### src/rtl/moore_pkg.sv
// Shared helpers for the sequence detector: state sizing, the pattern-derived
// transition tables evaluated at elaboration, and the saturating counter step.
package moore_pkg;

    localparam int MAX_LEN = 16;

    function automatic int state_w(int len);
        return $clog2(len + 1);
    endfunction

    // Bit m of the pattern in arrival order (m = 0 is the first bit received).
    function automatic logic pat_bit(logic [MAX_LEN-1:0] pat, int len, int m);
        return logic'((pat >> (len - 1 - m)) & MAX_LEN'(1));
    endfunction

    // Progress after appending bit b to the first k matched pattern bits (k < len):
    // the longest pattern prefix that is a suffix of that string.
    function automatic int next_state(logic [MAX_LEN-1:0] pat, int len, int k, logic b);
        logic [MAX_LEN:0] s;
        logic             ok;
        int               res;
        s   = (MAX_LEN+1)'(b) << k;
        res = 0;
        for (int m = 0; m < k; m++)
            s = s | ((MAX_LEN+1)'(pat_bit(pat, len, m)) << m);
        for (int j = 1; j <= k + 1; j++) begin
            ok = 1'b1;
            for (int t = 0; t < j; t++)
                if (((s >> (k + 1 - j + t)) & (MAX_LEN+1)'(1)) != (MAX_LEN+1)'(pat_bit(pat, len, t)))
                    ok = 1'b0;
            if (ok) res = j;
        end
        return res;
    endfunction

    // Longest proper prefix of the pattern that is also a suffix of it.
    function automatic int border(logic [MAX_LEN-1:0] pat, int len);
        logic ok;
        int   res;
        res = 0;
        for (int j = 1; j < len; j++) begin
            ok = 1'b1;
            for (int t = 0; t < j; t++)
                if (pat_bit(pat, len, t) != pat_bit(pat, len, len - j + t)) ok = 1'b0;
            if (ok) res = j;
        end
        return res;
    endfunction

    function automatic logic [MAX_LEN-1:0] sat_inc(logic [MAX_LEN-1:0] v, int w);
        logic [MAX_LEN:0] max_v;
        max_v = ((MAX_LEN+1)'(1) << w) - (MAX_LEN+1)'(1);
        return ({1'b0, v} == max_v) ? v : v + MAX_LEN'(1);
    endfunction

endpackage

### src/rtl/moore_seq_detector_if.sv
// Control, per-lane serial inputs and status/counter outputs of the detector.
interface moore_seq_detector_if #(
    parameter int CHANNELS = 4,
    parameter int CNT_W    = 8
);
    logic                      en;
    logic                      clear;
    logic [CHANNELS-1:0]       in_valid;
    logic [CHANNELS-1:0]       in;
    logic [CHANNELS-1:0]       out_S;
    logic [CHANNELS*CNT_W-1:0] hit_cnt;
    logic                      any_hit;

    modport master (output en, clear, in_valid, in, input out_S, hit_cnt, any_hit);
    modport slave  (input en, clear, in_valid, in, output out_S, hit_cnt, any_hit);
endinterface

### src/rtl/moore_seq_lane.sv
// One detector lane: match-progress register driven by an elaboration-time
// transition table, Moore flag, and saturating hit counter.
module moore_seq_lane
    import moore_pkg::*;
#(
    parameter int             LEN     = 4,
    parameter logic [LEN-1:0] PATTERN = 4'b1011,
    parameter bit             OVERLAP = 1'b1,
    parameter int             CNT_W   = 8
) (
    input  logic             clk,
    input  logic             reset,
    input  logic             i_en,
    input  logic             i_clear,
    input  logic             i_valid,
    input  logic             i_bit,
    output logic             o_flag,
    output logic [CNT_W-1:0] o_cnt
);
    localparam int ST_W    = state_w(LEN);
    localparam int TBL_N   = 2 ** (ST_W + 1);
    localparam int RESTART = OVERLAP ? border(MAX_LEN'(PATTERN), LEN) : 0;

    logic [ST_W-1:0]  r_state;
    logic [CNT_W-1:0] r_cnt;
    logic [ST_W-1:0]  w_next_tbl [TBL_N];
    logic [ST_W-1:0]  w_next;

    // Table indexed by {state, bit}; a full match restarts from RESTART before
    // the new bit is applied, and unreachable encodings fall back to S0.
    for (genvar g = 0; g < TBL_N; g++) begin : g_tbl
        localparam int K    = g / 2;
        localparam int KEFF = (K >= LEN) ? RESTART : K;
        localparam int NXT  = (K > LEN) ? 0 : next_state(MAX_LEN'(PATTERN), LEN, KEFF, logic'(g % 2));
        assign w_next_tbl[g] = ST_W'(NXT);
    end

    assign w_next = w_next_tbl[{r_state, i_bit}];

    // NOTE: state and counter use non-blocking assignments so every lane
    // samples the pre-edge values regardless of evaluation order.
    always_ff @(posedge clk or negedge reset) begin
        if (!reset) begin
            r_state <= '0;
            r_cnt   <= '0;
        end else if (i_clear) begin
            r_state <= '0;
            r_cnt   <= '0;
        end else if (i_en && i_valid) begin
            r_state <= w_next;
            if (w_next == ST_W'(LEN))
                r_cnt <= CNT_W'(sat_inc(MAX_LEN'(r_cnt), CNT_W));
        end
    end

    assign o_flag = (r_state == ST_W'(LEN));
    assign o_cnt  = r_cnt;

endmodule

### src/rtl/moore_seq_detector.sv
// Multi-lane Moore sequence detector: CHANNELS independent lanes sharing one
// pattern, with a combined any-hit flag.
module moore_seq_detector #(
    parameter int             CHANNELS = 4,
    parameter int             LEN      = 4,
    parameter logic [LEN-1:0] PATTERN  = 4'b1011,
    parameter bit             OVERLAP  = 1'b1,
    parameter int             CNT_W    = 8
) (
    input  logic                 clk,
    input  logic                 reset,
    moore_seq_detector_if.slave  bus
);
    logic [CHANNELS-1:0] w_flags;

    for (genvar i = 0; i < CHANNELS; i++) begin : g_lane
        moore_seq_lane #(
            .LEN     (LEN),
            .PATTERN (PATTERN),
            .OVERLAP (OVERLAP),
            .CNT_W   (CNT_W)
        ) u_lane (
            .clk     (clk),
            .reset   (reset),
            .i_en    (bus.en),
            .i_clear (bus.clear),
            .i_valid (bus.in_valid[i]),
            .i_bit   (bus.in[i]),
            .o_flag  (w_flags[i]),
            .o_cnt   (bus.hit_cnt[i*CNT_W +: CNT_W])
        );
    end

    assign bus.out_S   = w_flags;
    assign bus.any_hit = |w_flags;

endmodule

### src/flat_wrapper.sv
// flat-port wrapper written by rule: the top's interface ports become plain ports
module moore_seq_detector_flat 
#(
    parameter int             CHANNELS = 4,
    parameter int             LEN      = 4,
    parameter logic [LEN-1:0] PATTERN  = 4'b1011,
    parameter bit             OVERLAP  = 1'b1,
    parameter int             CNT_W    = 8
)
  (clk, reset, bus_en, bus_clear, bus_in_valid, bus_in, bus_out_S, bus_hit_cnt, bus_any_hit);
  moore_seq_detector_if #(.CHANNELS(CHANNELS), .CNT_W(CNT_W)) bus_i ();
  input  logic clk;
  input  logic reset;
  input wire logic [$bits(bus_i.en)-1:0] bus_en;
  input wire logic [$bits(bus_i.clear)-1:0] bus_clear;
  input wire logic [$bits(bus_i.in_valid)-1:0] bus_in_valid;
  input wire logic [$bits(bus_i.in)-1:0] bus_in;
  output wire logic [$bits(bus_i.out_S)-1:0] bus_out_S;
  output wire logic [$bits(bus_i.hit_cnt)-1:0] bus_hit_cnt;
  output wire logic [$bits(bus_i.any_hit)-1:0] bus_any_hit;
  assign bus_i.en = bus_en;
  assign bus_i.clear = bus_clear;
  assign bus_i.in_valid = bus_in_valid;
  assign bus_i.in = bus_in;
  assign bus_out_S = bus_i.out_S;
  assign bus_hit_cnt = bus_i.hit_cnt;
  assign bus_any_hit = bus_i.any_hit;
  moore_seq_detector #(.CHANNELS(CHANNELS), .LEN(LEN), .PATTERN(PATTERN), .OVERLAP(OVERLAP), .CNT_W(CNT_W)) u_core (.clk(clk), .reset(reset), .bus(bus_i));
endmodule
### config.mk
export PLATFORM = ihp-sg13g2
export DESIGN_NAME = moore_seq_detector_flat
export DESIGN_NICKNAME = d
export VERILOG_FILES = /design/src/rtl/moore_pkg.sv /design/src/rtl/moore_seq_detector_if.sv /design/src/rtl/moore_seq_lane.sv /design/src/rtl/moore_seq_detector.sv /design/src/flat_wrapper.sv
export SDC_FILE = /design/constraint.sdc
export NUM_CORES = 1
export LEC_CHECK = 0
export BUFFER_PORTS_ARGS = -buffer_cell sg13g2_buf_4
export CORE_MARGIN = 24
export CORE_UTILIZATION = 50
export DETAILED_ROUTE_END_ITERATION = 8
export GPL_TIMING_DRIVEN = 0
export HOLD_SLACK_MARGIN = 0.02
export PLACE_DENSITY = 0.85
export SETUP_SLACK_MARGIN = 0.4
export SLEW_MARGIN = 0
export SYNTH_ARGS = -nofsm -noshare
export SYNTH_HDL_FRONTEND = slang
export SYNTH_SLANG_ARGS = --single-unit
### constraint.sdc
create_clock -name clk -period 1.1 [get_ports clk]
set_input_delay 0.055 -clock clk [delete_from_list [all_inputs] [get_ports clk]]
set_output_delay 0.055 -clock clk [all_outputs]
set_load 0.03 [all_outputs]
==> impl_summary.txt, run 1 <==
----------------------------------------------------
[Floorplan]
  Die height ... between 100 and 150 um
  Die X ... 142.3 um
  Boundary pin count ... 49
  Tap cells ... 0
  Area enclosed by the die boundary ... 20240 um2
  Core region area ... 8535 um2
  Row cnt ... 24
  Initial Utilization ... 52.06%

[Finish]
  Final nets ... 446
  Post-route non-filler standard cell count ... 438
  Share of layout cells above drive strength 1 ... 46.80%
  Fin area ... 7036 um2
  Core Util, Final ... 82.44%
  Post-synthesis to final-layout area growth ... 58.35%
  Number of diodes added for antenna fixing ... 0

[Detailed routing]
  # DRC ... 0
  DRT Pass-1 Iters ... 5
  Per-cell via count in the routed design ... approximately 6.5
  Wire per inst ... 28.77 um
  Total vias in the final route ... 2847
  Number of design-rule violations left by the first detailed-router iteration ... 269
  WL final ... about 13000 um
  Antenna Violating Nets Remaining ... 0

[Timing]
  Final clock skew ... 0.005550 ns
  Unrepaired setup endpoints after global routing ... yes
  Max-Slew Margin vs Limit ... 89.00%
  Number of max-fanout violations in the final report ... 0
  Post-Route Hold Slack ... 0.03550 ns
  Worst setup margin ... 0.01535 ns
  Number of hold violations in the final report ... 0
  Slew at the pin closest to its max-slew limit ... 0.2759 ns
  Share of the clock period used by the worst path ... 98.60%
  Final number of max-transition violations ... 0
  Final setup violation count ... 0
  Setup TNS ... 0 ns
  Fmax ... around 920 MHz
  Time the worst path needs with I/O delays and setup ... 1.085 ns

[Setup path]
  Worst R2R Path Depth ... 7
  Sort of element at the end of the critical path ... flip-flop
  Worst Path Required ... roughly 1.2 ns
  Type of the worst setup path ... reg2reg
  Worst Path Arrival ... 1.20 ns
  Maximum net fanout on the critical path ... 4
  Startpoint kind of the worst setup timing path ... flip-flop

[Run status]
  Outcome ... finished clean

[Synthesis]
  Cell type with the highest aggregate area in the netlist ... sg13g2_dfrbpq_1
  Top cells by instance count after synthesis ... sg13g2_dfrbpq_1 (44), sg13g2_a21oi_1 (34), sg13g2_nor3_1 (26)
  Area fraction in and, or, nand and nor cells after synthesis ... a little under a third
  Xor/xnor share of the synthesized area ... 0%
  Share of Yosys cell area claimed by the top area cell type ... 48.51%
  Post-synthesis instance area ... around 4400 um2
  Synthesized area per cell ... 15.54 um2
  Share of synthesized area occupied by flip-flops and latches ... 48.51%
  Post-synthesis cell type count ... 26
  Number of flip-flops and latches in the synthesized netlist ... 44
  Syn nets ... roughly 300
  Post-synthesis cell count ... 286
  Dominant combinational cell family by area after synthesis ... simple AND/OR/NAND/NOR gates
  Synthesized-area fraction occupied by ao, oa, aoi and oai cells ... 13.56%
  Most area-consuming cells after synthesis ... sg13g2_dfrbpq_1 (49%), sg13g2_a21oi_1 (6.9%), sg13g2_nor3_1 (5.3%), sg13g2_o21ai_1 (5.1%), sg13g2_nor2_1 (3.9%)
  Multiplexer fraction of the synthesized cell area ... between 1.5 and 2%
  Most used standard cell by instance count after synthesis ... sg13g2_dfrbpq_1
  Yosys warns ... 1
  Leading register cell type out of synthesis ... sg13g2_dfrbpq_1

[Global routing]
  Wire length of the first global-routing pass ... around 17000 um
  Vias in the first global route ... 2521
  Aggregate global-route resource usage ... under 10%
  Antenna violations before repair ... 0
  Maximum number of pins on one net before global-route repair ... 9
  Overflow left after global routing ... 0

[Placement]
  Placement-stage worst setup slack ... -0.03334 ns
  Number of placed instances, taps included ... 346
  Routability cong. ... between 0.4 and 0.5
  Placed inst area ... 5367 um2
  DPL Wire Length ... 7121 um
  Count of buffers from port buffering ... 47

[CTS]
  CTS tree ... built
  Sink Count ... 44
  Clock latency at the later pin of the worst-skew pair ... 0.24 ns
  Number of clock buffers inserted by TritonCTS ... 9
  Number of H-tree branching levels ... 3
  Number of buffers between clock root and the deepest sink ... 2
  Cell chosen for the clock root ... sg13g2_buf_4
  Reg clk slew, reported paths ... 0.05 ns

[Power and ir drop]
  Static leakage power ... 174.4 nW
  Max VDD drop ... 4164 uV
  Total Power ... 3.089 mW
  Pwr/cell area ... 439.0 nW/um2

[Min path]
  Worst Hold Depth ... 3
  Class of the tightest hold or removal check ... in2reg

[Job]
  Count of maximum capacitance violations ... 0

----------------------------------------------------
[critical path: stages (launching register included)]
cell and delay [ns]:
sg13g2_dfrbpq_2 0.20, sg13g2_nand4_1 0.17, sg13g2_or2_1 0.18, sg13g2_buf_8 0.09, sg13g2_buf_8 0.07, sg13g2_buf_8 0.07, sg13g2_o21ai_1 0.10, sg13g2_a21oi_1 0.07
[flip-flops by register name (all words and copies together) (netlist names)]
| name | flops |
|---|---|
| u_core.g_lane.u_lane.o_cnt | 32 |
| u_core.g_lane.u_lane.r_state | 12 |
[cell families (layout without fill, tap and decap cells)]
family | count (synthesis) | count (layout)
AND/OR/NAND/NOR | 144 | 144
buffers and inverters | 30 | 182
AO/OA/AOI/OAI | 64 | 64
flip-flops | 44 | 44
multiplexers | 4 | 4
[layout make-up]
cell class	instances	area [um2]
multi-input combinational	212	2397
sequential	44	2230
timing repair buffer	137	1996
fill	278	1499
clock buffer	11	145.2
buffer	12	143.3
inverter	18	103.4
clock inverter	4	21.77
[cell usage in the layout, fill, tap and decap left out, types with 5 or more instances in the layout]
| cell | n |
|---|---|
| sg13g2_nor2_1 | 18 |
| sg13g2_o21ai_1 | 25 |
| sg13g2_buf_16 | 5 |
| sg13g2_inv_1 | 19 |
| sg13g2_a21oi_1 | 22 |
| sg13g2_buf_4 | 42 |
| sg13g2_dfrbpq_2 | 41 |
| sg13g2_nor4_2 | 5 |
| sg13g2_and3_1 | 6 |
| sg13g2_buf_1 | 55 |
| sg13g2_nor2_2 | 6 |
| sg13g2_and2_1 | 6 |
| sg13g2_nand2_1 | 16 |
| sg13g2_a21oi_2 | 12 |
| sg13g2_nand3_1 | 11 |
| sg13g2_nand4_1 | 12 |
| sg13g2_buf_8 | 34 |
| sg13g2_buf_2 | 20 |
| sg13g2_nand2_2 | 5 |
| sg13g2_nor2b_1 | 10 |
| sg13g2_and4_1 | 7 |
| sg13g2_nor3_2 | 27 |
[power breakdown]
part / total (mW) / internal (mW) / switching (mW)
registers: 2.18 / 2.17 / 0.00769
logic: 0.170 / 0.0665 / 0.103
clock network: 0.740 / 0.333 / 0.408
[worst paths after layout]
path                                                                startpoint                                        endpoint  slack, ns
worst max-delay path            u_core.g_lane[1].u_lane.r_state[0]$_DFFE_PN0P_    u_core.g_lane[1].u_lane.o_cnt[0]$_DFFE_PN0P_       0.02
worst min-delay path                                                    bus_en  u_core.g_lane[1].u_lane.r_state[0]$_DFFE_PN0P_       0.04
worst max register to register  u_core.g_lane[1].u_lane.r_state[0]$_DFFE_PN0P_    u_core.g_lane[1].u_lane.o_cnt[0]$_DFFE_PN0P_       0.02
worst min register to register    u_core.g_lane[3].u_lane.o_cnt[1]$_DFFE_PN0P_    u_core.g_lane[3].u_lane.o_cnt[1]$_DFFE_PN0P_       0.33
max in group asynchronous                                                reset    u_core.g_lane[0].u_lane.o_cnt[0]$_DFFE_PN0P_       0.55
min in group asynchronous                                                reset    u_core.g_lane[3].u_lane.o_cnt[7]$_DFFE_PN0P_       0.18
[what timing repair did]
action,in CTS,in global routing
endpoints found under the hold margin,2,0
hold buffers,4,0
pin swaps,51,42
setup endpoints to repair,50,59
setup buffers,49,24
resized for setup,51,84
[layer usage]
layer / global-route usage (%) / wire length (um) / part of all wire, %
Metal2: 21.05 / 6891 / 55
Metal5: 0 / 4 / 0.032
Metal3: 10.46 / 4852 / 39
Metal4: 0.1386 / 854 / 6.8
Note: power is estimated with default switching activity, not from simulation.
==> run 2: changes to the inputs <==
Settings changed: GPL_ROUTABILITY_DRIVEN set to 1, PLACE_DENSITY 0.85 to 0.74, SYNTH_HIERARCHICAL set to 1.
==> run 2 against run 1 <==
  * Non-clock buffer count is 1 lower
  * Sequential share of layout area is 2.4 points higher
  * Wire length is 15% lower
  * Via count is 5.3% lower
==> impl_summary.txt, run 2 <==
----------------------------------------------------
[Run status]
  Outcome ... finished clean

[Global routing]
  Overflow left after global routing ... 0 (unchanged)
  Antenna violations before repair ... 0 (unchanged)
  Aggregate global-route resource usage ... 6.838% (-0.75 points)
  Vias in the first global route ... 2402 (-4.7%)
  Wire length of the first global-routing pass ... 15520 um (-10%)
  Maximum number of pins on one net before global-route repair ... 9 (unchanged)

[Detailed routing]
  # DRC ... 0 (unchanged)
  Detail Route Metal3 WL ... 4449 um (-8.3%)
  Total vias in the final route ... 2695 (-5.3%)
  Amount of wire on Metal4 after detailed routing ... 497 um (-42%)
  Metal2 layer wirelength in the final routing ... 5790 um (-16%)
  Wire per inst ... 24.91 um (-13%)
  DRT Pass-1 Iters ... 4 (-1)
  Antenna Violating Nets Remaining ... 0 (unchanged)
  WL final ... 10740 um (-15%)
  Number of design-rule violations left by the first detailed-router iteration ... 258 (-4.1%)
  Per-cell via count in the routed design ... 6.253 (-3.8%)

[CTS]
  Sink Count ... 44 (unchanged)
  Cell chosen for the clock root ... sg13g2_buf_4
  Number of H-tree branching levels ... 3 (unchanged)
  Number of buffers between clock root and the deepest sink ... 2 (unchanged)
  CTS tree ... built
  Reg clk slew, reported paths ... 0.05 ns (about the same)
  Clock latency at the later pin of the worst-skew pair ... 0.24 ns (about the same)
  Number of clock buffers inserted by TritonCTS ... 9 (unchanged)

[Finish]
  Area of combinational cells with multiple inputs ... 2351 um2 (-1.9%)
  Most frequent standard cell in the layout excluding fill and tap cells ... sg13g2_buf_1
  Flip-flop count of the largest register, all copies and words added ... 32 (unchanged)
  Fillcell total ... 350 (+26%)
  Post-synthesis to final-layout area growth ... 48.89%
  Number of diodes added for antenna fixing ... 0 (unchanged)
  Commonest cells after routing, fill and taps aside ... sg13g2_buf_1 (70), sg13g2_buf_4 (53), sg13g2_dfrbpq_2 (43)
  Area taken by flip-flops and latches ... 2234 um2 (+0.16%)
  Share of layout cells above drive strength 1 ... 43.16% (-3.6 points)
  Final nets ... 438 (-1.8%)

[Synthesis]
  Cell type with the highest aggregate area in the netlist ... sg13g2_dfrbpq_1
  Share of synthesized area occupied by flip-flops and latches ... 49.05% (+0.54 points)
  Share of Yosys cell area claimed by the top area cell type ... 49.05% (+0.54 points)
  Post-synthesis cell count ... 271 (-5.2%)
  Post-synthesis cell type count ... 25 (-3.8%)
  Post-synthesis instance area ... 4394 um2 (-1.1%)
  Leading register cell type out of synthesis ... sg13g2_dfrbpq_1
  Yosys warns ... 8 (+7)
  Number of flip-flops and latches in the synthesized netlist ... 44 (unchanged)
  Most area-consuming cells after synthesis ... sg13g2_dfrbpq_1 (49%), sg13g2_a21oi_1 (6.2%), sg13g2_nor3_1 (5.4%), sg13g2_nor2_1 (4.3%), sg13g2_nand2_1 (3.6%)
  Synthesized area per cell ... 16.22 um2 (+4.4%)
  Most used standard cell by instance count after synthesis ... sg13g2_dfrbpq_1
  Top cells by instance count after synthesis ... sg13g2_dfrbpq_1 (44), sg13g2_a21oi_1 (30), sg13g2_nor2_1 (26), sg13g2_nor3_1 (26), sg13g2_nand2_1 (22)
  Syn nets ... 283 (-5.0%)

[Placement]
  Routability cong. ... 0.5242 (+4.9%)
  DPL Wire Length ... 6673 um (-6.3%)
  Count of buffers from port buffering ... 48 (+2.1%)

[Timing]
  Fmax ... 1018 MHz (+10%)
  Time the worst path needs with I/O delays and setup ... 0.9826 ns (-0.1020 ns)
  Max-Slew Margin vs Limit ... 89.98% (+0.98 points)
  Final clock skew ... 0.009028 ns (+0.003479 ns)
  Unrepaired setup endpoints after global routing ... yes
  Setup TNS ... 0 ns (unchanged)
  Final number of max-transition violations ... 0 (unchanged)
  Share of the clock period used by the worst path ... 89.33% (-9.3 points)
  Number of max-fanout violations in the final report ... 0 (unchanged)
  Slew at the pin closest to its max-slew limit ... 0.2512 ns (-0.02468 ns)
  Post-Route Hold Slack ... 0.04028 ns (+0.004773 ns)
  Number of hold violations in the final report ... 0 (unchanged)
  Final setup violation count ... 0 (unchanged)

[Setup path]
  Worst R2R Path Depth ... 5 (-2)
  Biggest cell delay along the critical path ... 0.21 ns (about the same)
  Critical path's slowest cell ... sg13g2_nor4_2
  Register-to-register setup slack ... 0.12 ns (+0.10 ns)
  Critical-path cell list ... nand4_1 > buf_2 > nor4_2 > a21oi_1 > nor3_1
  Startpoint kind of the worst setup timing path ... flip-flop
  Type of the worst setup path ... reg2reg
  Sort of element at the end of the critical path ... flip-flop
  Worst Path Arrival ... 1.08 ns (-0.12 ns)
  Worst Path Required ... 1.20 ns (-0.02 ns)
  Maximum net fanout on the critical path ... 5 (+1)

[Floorplan]
  Tap cells ... 0 (unchanged)
  Boundary pin count ... 49 (unchanged)
  Core region area ... 8491 um2 (-0.51%)
  Area enclosed by the die boundary ... 20090 um2 (-0.73%)
  Initial Utilization ... 51.75% (-0.31 points)
  Row cnt ... 24 (unchanged)
  Die height ... 141.8 um (-0.37%)
  Die X ... 141.8 um (-0.37%)

[Min path]
  Class of the tightest hold or removal check ... in2reg
  Worst Hold Depth ... 3 (unchanged)

[Power and ir drop]
  Static leakage power ... 179.2 nW (+2.8%)
  Total Power ... 3.075 mW (-0.46%)
  Max VDD drop ... 4191 uV (+0.67%)
  Pwr/cell area ... 469.9 nW/um2 (+7.1%)

[Job]
  Count of maximum capacitance violations ... 0 (unchanged)

----------------------------------------------------
## run 2: final timing paths
kind,startpoint,to
max,u_core/g_lane[1].u_lane/r_state[1]$_DFFE_PN0P_,u_core/g_lane[1].u_lane/o_cnt[6]$_DFFE_PN0P_
min,bus_in[2],u_core/g_lane[2].u_lane/r_state[0]$_DFFE_PN0P_
max reg2reg,u_core/g_lane[1].u_lane/r_state[1]$_DFFE_PN0P_,u_core/g_lane[1].u_lane/o_cnt[6]$_DFFE_PN0P_
min reg2reg,u_core/g_lane[3].u_lane/o_cnt[7]$_DFFE_PN0P_,u_core/g_lane[3].u_lane/o_cnt[7]$_DFFE_PN0P_
max in group asynchronous,reset,u_core/g_lane[2].u_lane/o_cnt[0]$_DFFE_PN0P_
min in group asynchronous,reset,u_core/g_lane[3].u_lane/r_state[2]$_DFFE_PN0P_
## run 2: layer usage
layer   vias to the layer above  share of wire [%]  GRT usage, %
Metal5                        -                  0             0
Metal4                        0                4.6        0.1634
Metal3                      110                 41         10.20
Metal2                     1242                 54         17.90
Metal1                     1343                  -             -
## run 2: repair_timing
item | CTS | global route
endpoints found under the setup margin | 46 | 52
hold buffers | 2 | 1
hold endpoints to repair | 2 | 1
pin swaps | 46 | 28
setup buffers | 47 | 33
resized for setup | 33 | 46
## run 2: logic make-up (layout without fill, tap and decap cells)
family	after synthesis	after routing	synth area share, %
AND/OR/NAND/NOR	157	157	35.59
AO/OA/AOI/OAI	50	50	10.98
flip-flops	44	44	49.05
buffers and inverters	14	174	1.899
multiplexers	6	6	2.477
## run 2: power breakdown
part           switching, mW  internal [mW]
Clock                  0.395          0.343
Sequential           0.00709           2.17
Combinational         0.0876         0.0708
## run 2: critical path, delay by kind of cell, from the launching register on
kind                   cells  cell delay (ns)
AND/OR/NAND/NOR            3             0.41
flip-flops                 1             0.20
buffers and inverters      1             0.12
AO/OA/AOI/OAI              1             0.12
## run 2: area by class of cell
class / count / area share (%)
Sequential cell: 44 / 34.14
Clock buffer: 12 / 2.329
Buffer: 4 / 0.4437
Multi-Input combinational cell: 213 / 35.94
Timing Repair Buffer: 144 / 25.87
Clock inverter: 4 / 0.3328
Inverter: 10 / 0.9429
## run 2: through the flow
stage	util, %	cell area (um2)	setup slack [ns]	instances
after global routing	77.05	6543	0.04344	431
after floorplan	-	4494	0.1510	271
after global placement	61.13	5191	0.05044	319
after CTS	70.77	6009	0.1407	397
final	77.05	6543	0.1174	431
after detailed placement	62.24	5285	0.03439	332
==> run 3: changes to the inputs <==
Settings changed: BUFFER_PORTS_ARGS -buffer_cell sg13g2_buf_4 to -buffer_cell sg13g2_buf_2, PLACE_DENSITY 0.74 to 0.72.
==> run 3 against run 2 <==
  * Non-clock buffer count increased by 9
  * Global-route usage increased by 0.33 points
  * Combinational power decreased by 6%
  * Die area unchanged
  * Largest power group unchanged
==> impl_summary.txt, run 3 (synthesized netlist as in run 2, its figures left out) <==
----------------------------------------------------
[Run status]
  Outcome ... finished clean

[Timing]
  Number of max-fanout violations in the final report ... 0 (unchanged)
  Max-Slew Margin vs Limit ... 89.91% (about the same)
  Setup TNS ... 0 ns (unchanged)
  Share of the clock period used by the worst path ... 93.19% (+3.9 points)
  Final number of max-transition violations ... 0 (unchanged)
  Unrepaired setup endpoints after global routing ... yes
  Final setup violation count ... 0 (unchanged)
  Fmax ... 975.5 MHz (-4.1%)
  Time the worst path needs with I/O delays and setup ... 1.025 ns (+0.04244 ns)
  Slew at the pin closest to its max-slew limit ... 0.2531 ns (+0.001897 ns)
  Number of hold violations in the final report ... 0 (unchanged)
  Final clock skew ... 0.01138 ns (+0.002351 ns)

[Floorplan]
  Tap cells ... 0 (unchanged)
  Core region area ... 8491 um2 (unchanged)
  Boundary pin count ... 49 (unchanged)
  Initial Utilization ... 51.75% (unchanged)
  Die height ... 141.8 um (unchanged)
  Row cnt ... 24 (unchanged)
  Area enclosed by the die boundary ... 20090 um2 (unchanged)
  Die X ... 141.8 um (unchanged)

[Finish]
  Core Util, Final ... 73.72% (-3.3 points)
  Fin area ... 6260 um2 (-4.3%)
  Commonest cells after routing, fill and taps aside ... sg13g2_buf_1 (83), sg13g2_buf_2 (66), sg13g2_dfrbpq_2 (43)
  Final nets ... 447 (+2.1%)
  Most frequent standard cell in the layout excluding fill and tap cells ... sg13g2_buf_1
  Post-route non-filler standard cell count ... 440 (+2.1%)
  Share of layout cells above drive strength 1 ... 42.73% (-0.43 points)
  Fillcell total ... 386 (+10%)
  Post-synthesis to final-layout area growth ... 42.44%
  Flip-flop count of the largest register, all copies and words added ... 32 (unchanged)
  Number of diodes added for antenna fixing ... 0 (unchanged)

[CTS]
  Reg clk slew, reported paths ... 0.06 ns (about the same)
  Sink Count ... 44 (unchanged)
  Clock latency at the later pin of the worst-skew pair ... 0.24 ns (about the same)
  Number of buffers between clock root and the deepest sink ... 2 (unchanged)
  Number of H-tree branching levels ... 3 (unchanged)
  CTS tree ... built
  Cell chosen for the clock root ... sg13g2_buf_4
  Total of hold buffers inserted after clock tree synthesis ... 0 (-2)
  Number of clock buffers inserted by TritonCTS ... 9 (unchanged)

[Detailed routing]
  WL final ... 11500 um (+7.1%)
  Wire per inst ... 26.14 um (+4.9%)
  # DRC ... 0 (unchanged)
  DRT Pass-1 Iters ... 4 (unchanged)
  Antenna Violating Nets Remaining ... 0 (unchanged)
  Per-cell via count in the routed design ... 6.200 (-0.85%)
  Number of design-rule violations left by the first detailed-router iteration ... 247 (-4.3%)
  Total vias in the final route ... 2728 (+1.2%)

[Global routing]
  Overflow left after global routing ... 0 (unchanged)
  Wire length of the first global-routing pass ... 16200 um (+4.4%)
  Maximum number of pins on one net before global-route repair ... 9 (unchanged)
  Vias in the first global route ... 2485 (+3.5%)
  Aggregate global-route resource usage ... 7.168% (+0.33 points)
  Antenna violations before repair ... 0 (unchanged)

[Setup path]
  Maximum net fanout on the critical path ... 6 (+1)
  Critical path's slowest cell ... sg13g2_nor4_2
  Worst Path Arrival ... 1.13 ns (+0.05 ns)
  Startpoint kind of the worst setup timing path ... flip-flop
  Type of the worst setup path ... reg2reg
  Critical-path cell list ... nand3_1 > nor4_2 > nand3_1 > a21oi_2
  Biggest cell delay along the critical path ... 0.26 ns (+0.05 ns)
  Sort of element at the end of the critical path ... flip-flop
  Worst Path Required ... 1.20 ns (about the same)
  Most frequent CP cell ... sg13g2_nand3_1

[Placement]
  Placed inst area ... 5031 um2 (-4.8%)
  Routability cong. ... 0.5295 (+1.0%)
  DPL Wire Length ... 6886 um (+3.2%)
  Number of placed instances, taps included ... 333 (+0.30%)
  Count of buffers from port buffering ... 48 (unchanged)

[Power and ir drop]
  Static leakage power ... 180.4 nW (+0.63%)
  Total Power ... 3.072 mW (about the same)
  Pwr/cell area ... 490.8 nW/um2 (+4.4%)
  Max VDD drop ... 7301 uV (+74%)

[Job]
  Count of maximum capacitance violations ... 0 (unchanged)

[Min path]
  Class of the tightest hold or removal check ... in2reg

----------------------------------------------------
run 3: changes by cell type in the layout (fill, tap and decap cells not counted), sizes merged:
cell | before | now
buf | 157 | 169
dlygate4sd3 | 3 | 0
run 3: cell type report:
cell class	count	area, um2	area share [%]
inverters	10	61.69	0.9855
repair buffers	153	1383	22.09
plain buffers	4	29.03	0.4638
multi-input cells	213	2379	38.00
clock inverters	4	21.77	0.3478
flip-flops and latches	44	2234	35.68
clock buffers	12	152.4	2.435
run 3: per-stage QoR:
| step | worst slack, ns | hold WS, ns |
|---|---|---|
| detailed placement | 0.03230 | 0.2646 |
| CTS | 0.1485 | 0.02909 |
| floorplan | 0.1510 | 0.1520 |
| finish | 0.07492 | 0.03177 |
| global route | 0.01360 | 0.02755 |
| global placement | 0.04958 | 0.2525 |
run 3: report_power, final:
group,internal [mW],switching (mW)
combinational,0.0545,0.0931
sequential,2.17,0.00719
clock,0.343,0.403
run 3: layer usage:
layer	GRT usage, %	wire [um]	part of all wire (%)
Metal4	0.5601	860	7.5
Metal3	9.932	4546	40
Metal5	0	0	0
Metal2	19.37	6093	53
run 3: path summary, 6_finish.rpt:
path / from / end / slack, ns / cells after the start
min in group asynchronous: reset / u_core/g_lane[3].u_lane/r_state[2]$_DFFE_PN0P_ / 0.15 / 2
max reg2reg: u_core/g_lane[0].u_lane/o_cnt[1]$_DFFE_PN0P_ / u_core/g_lane[0].u_lane/o_cnt[7]$_DFFE_PN0P_ / 0.07 / 4
max: u_core/g_lane[0].u_lane/o_cnt[1]$_DFFE_PN0P_ / u_core/g_lane[0].u_lane/o_cnt[7]$_DFFE_PN0P_ / 0.07 / 4
max in group asynchronous: reset / u_core/g_lane[0].u_lane/o_cnt[6]$_DFFE_PN0P_ / 0.53 / 4
min reg2reg: u_core/g_lane[3].u_lane/o_cnt[7]$_DFFE_PN0P_ / u_core/g_lane[3].u_lane/o_cnt[7]$_DFFE_PN0P_ / 0.32 / 2
min: bus_in_valid[3] / u_core/g_lane[3].u_lane/r_state[0]$_DFFE_PN0P_ / 0.03 / 3
run 3: timing repair:
action | in CTS | in global routing
pin swaps | 38 | 39
setup buffers | 54 | 37
resized for setup | 44 | 38
setup endpoints to repair | 56 | 60
run 3: worst max-delay path: cells and delay by family (launching register included):
kind	cells	cell delay, ns
compound gates	1	0.10
flops	1	0.22
simple gates	3	0.57
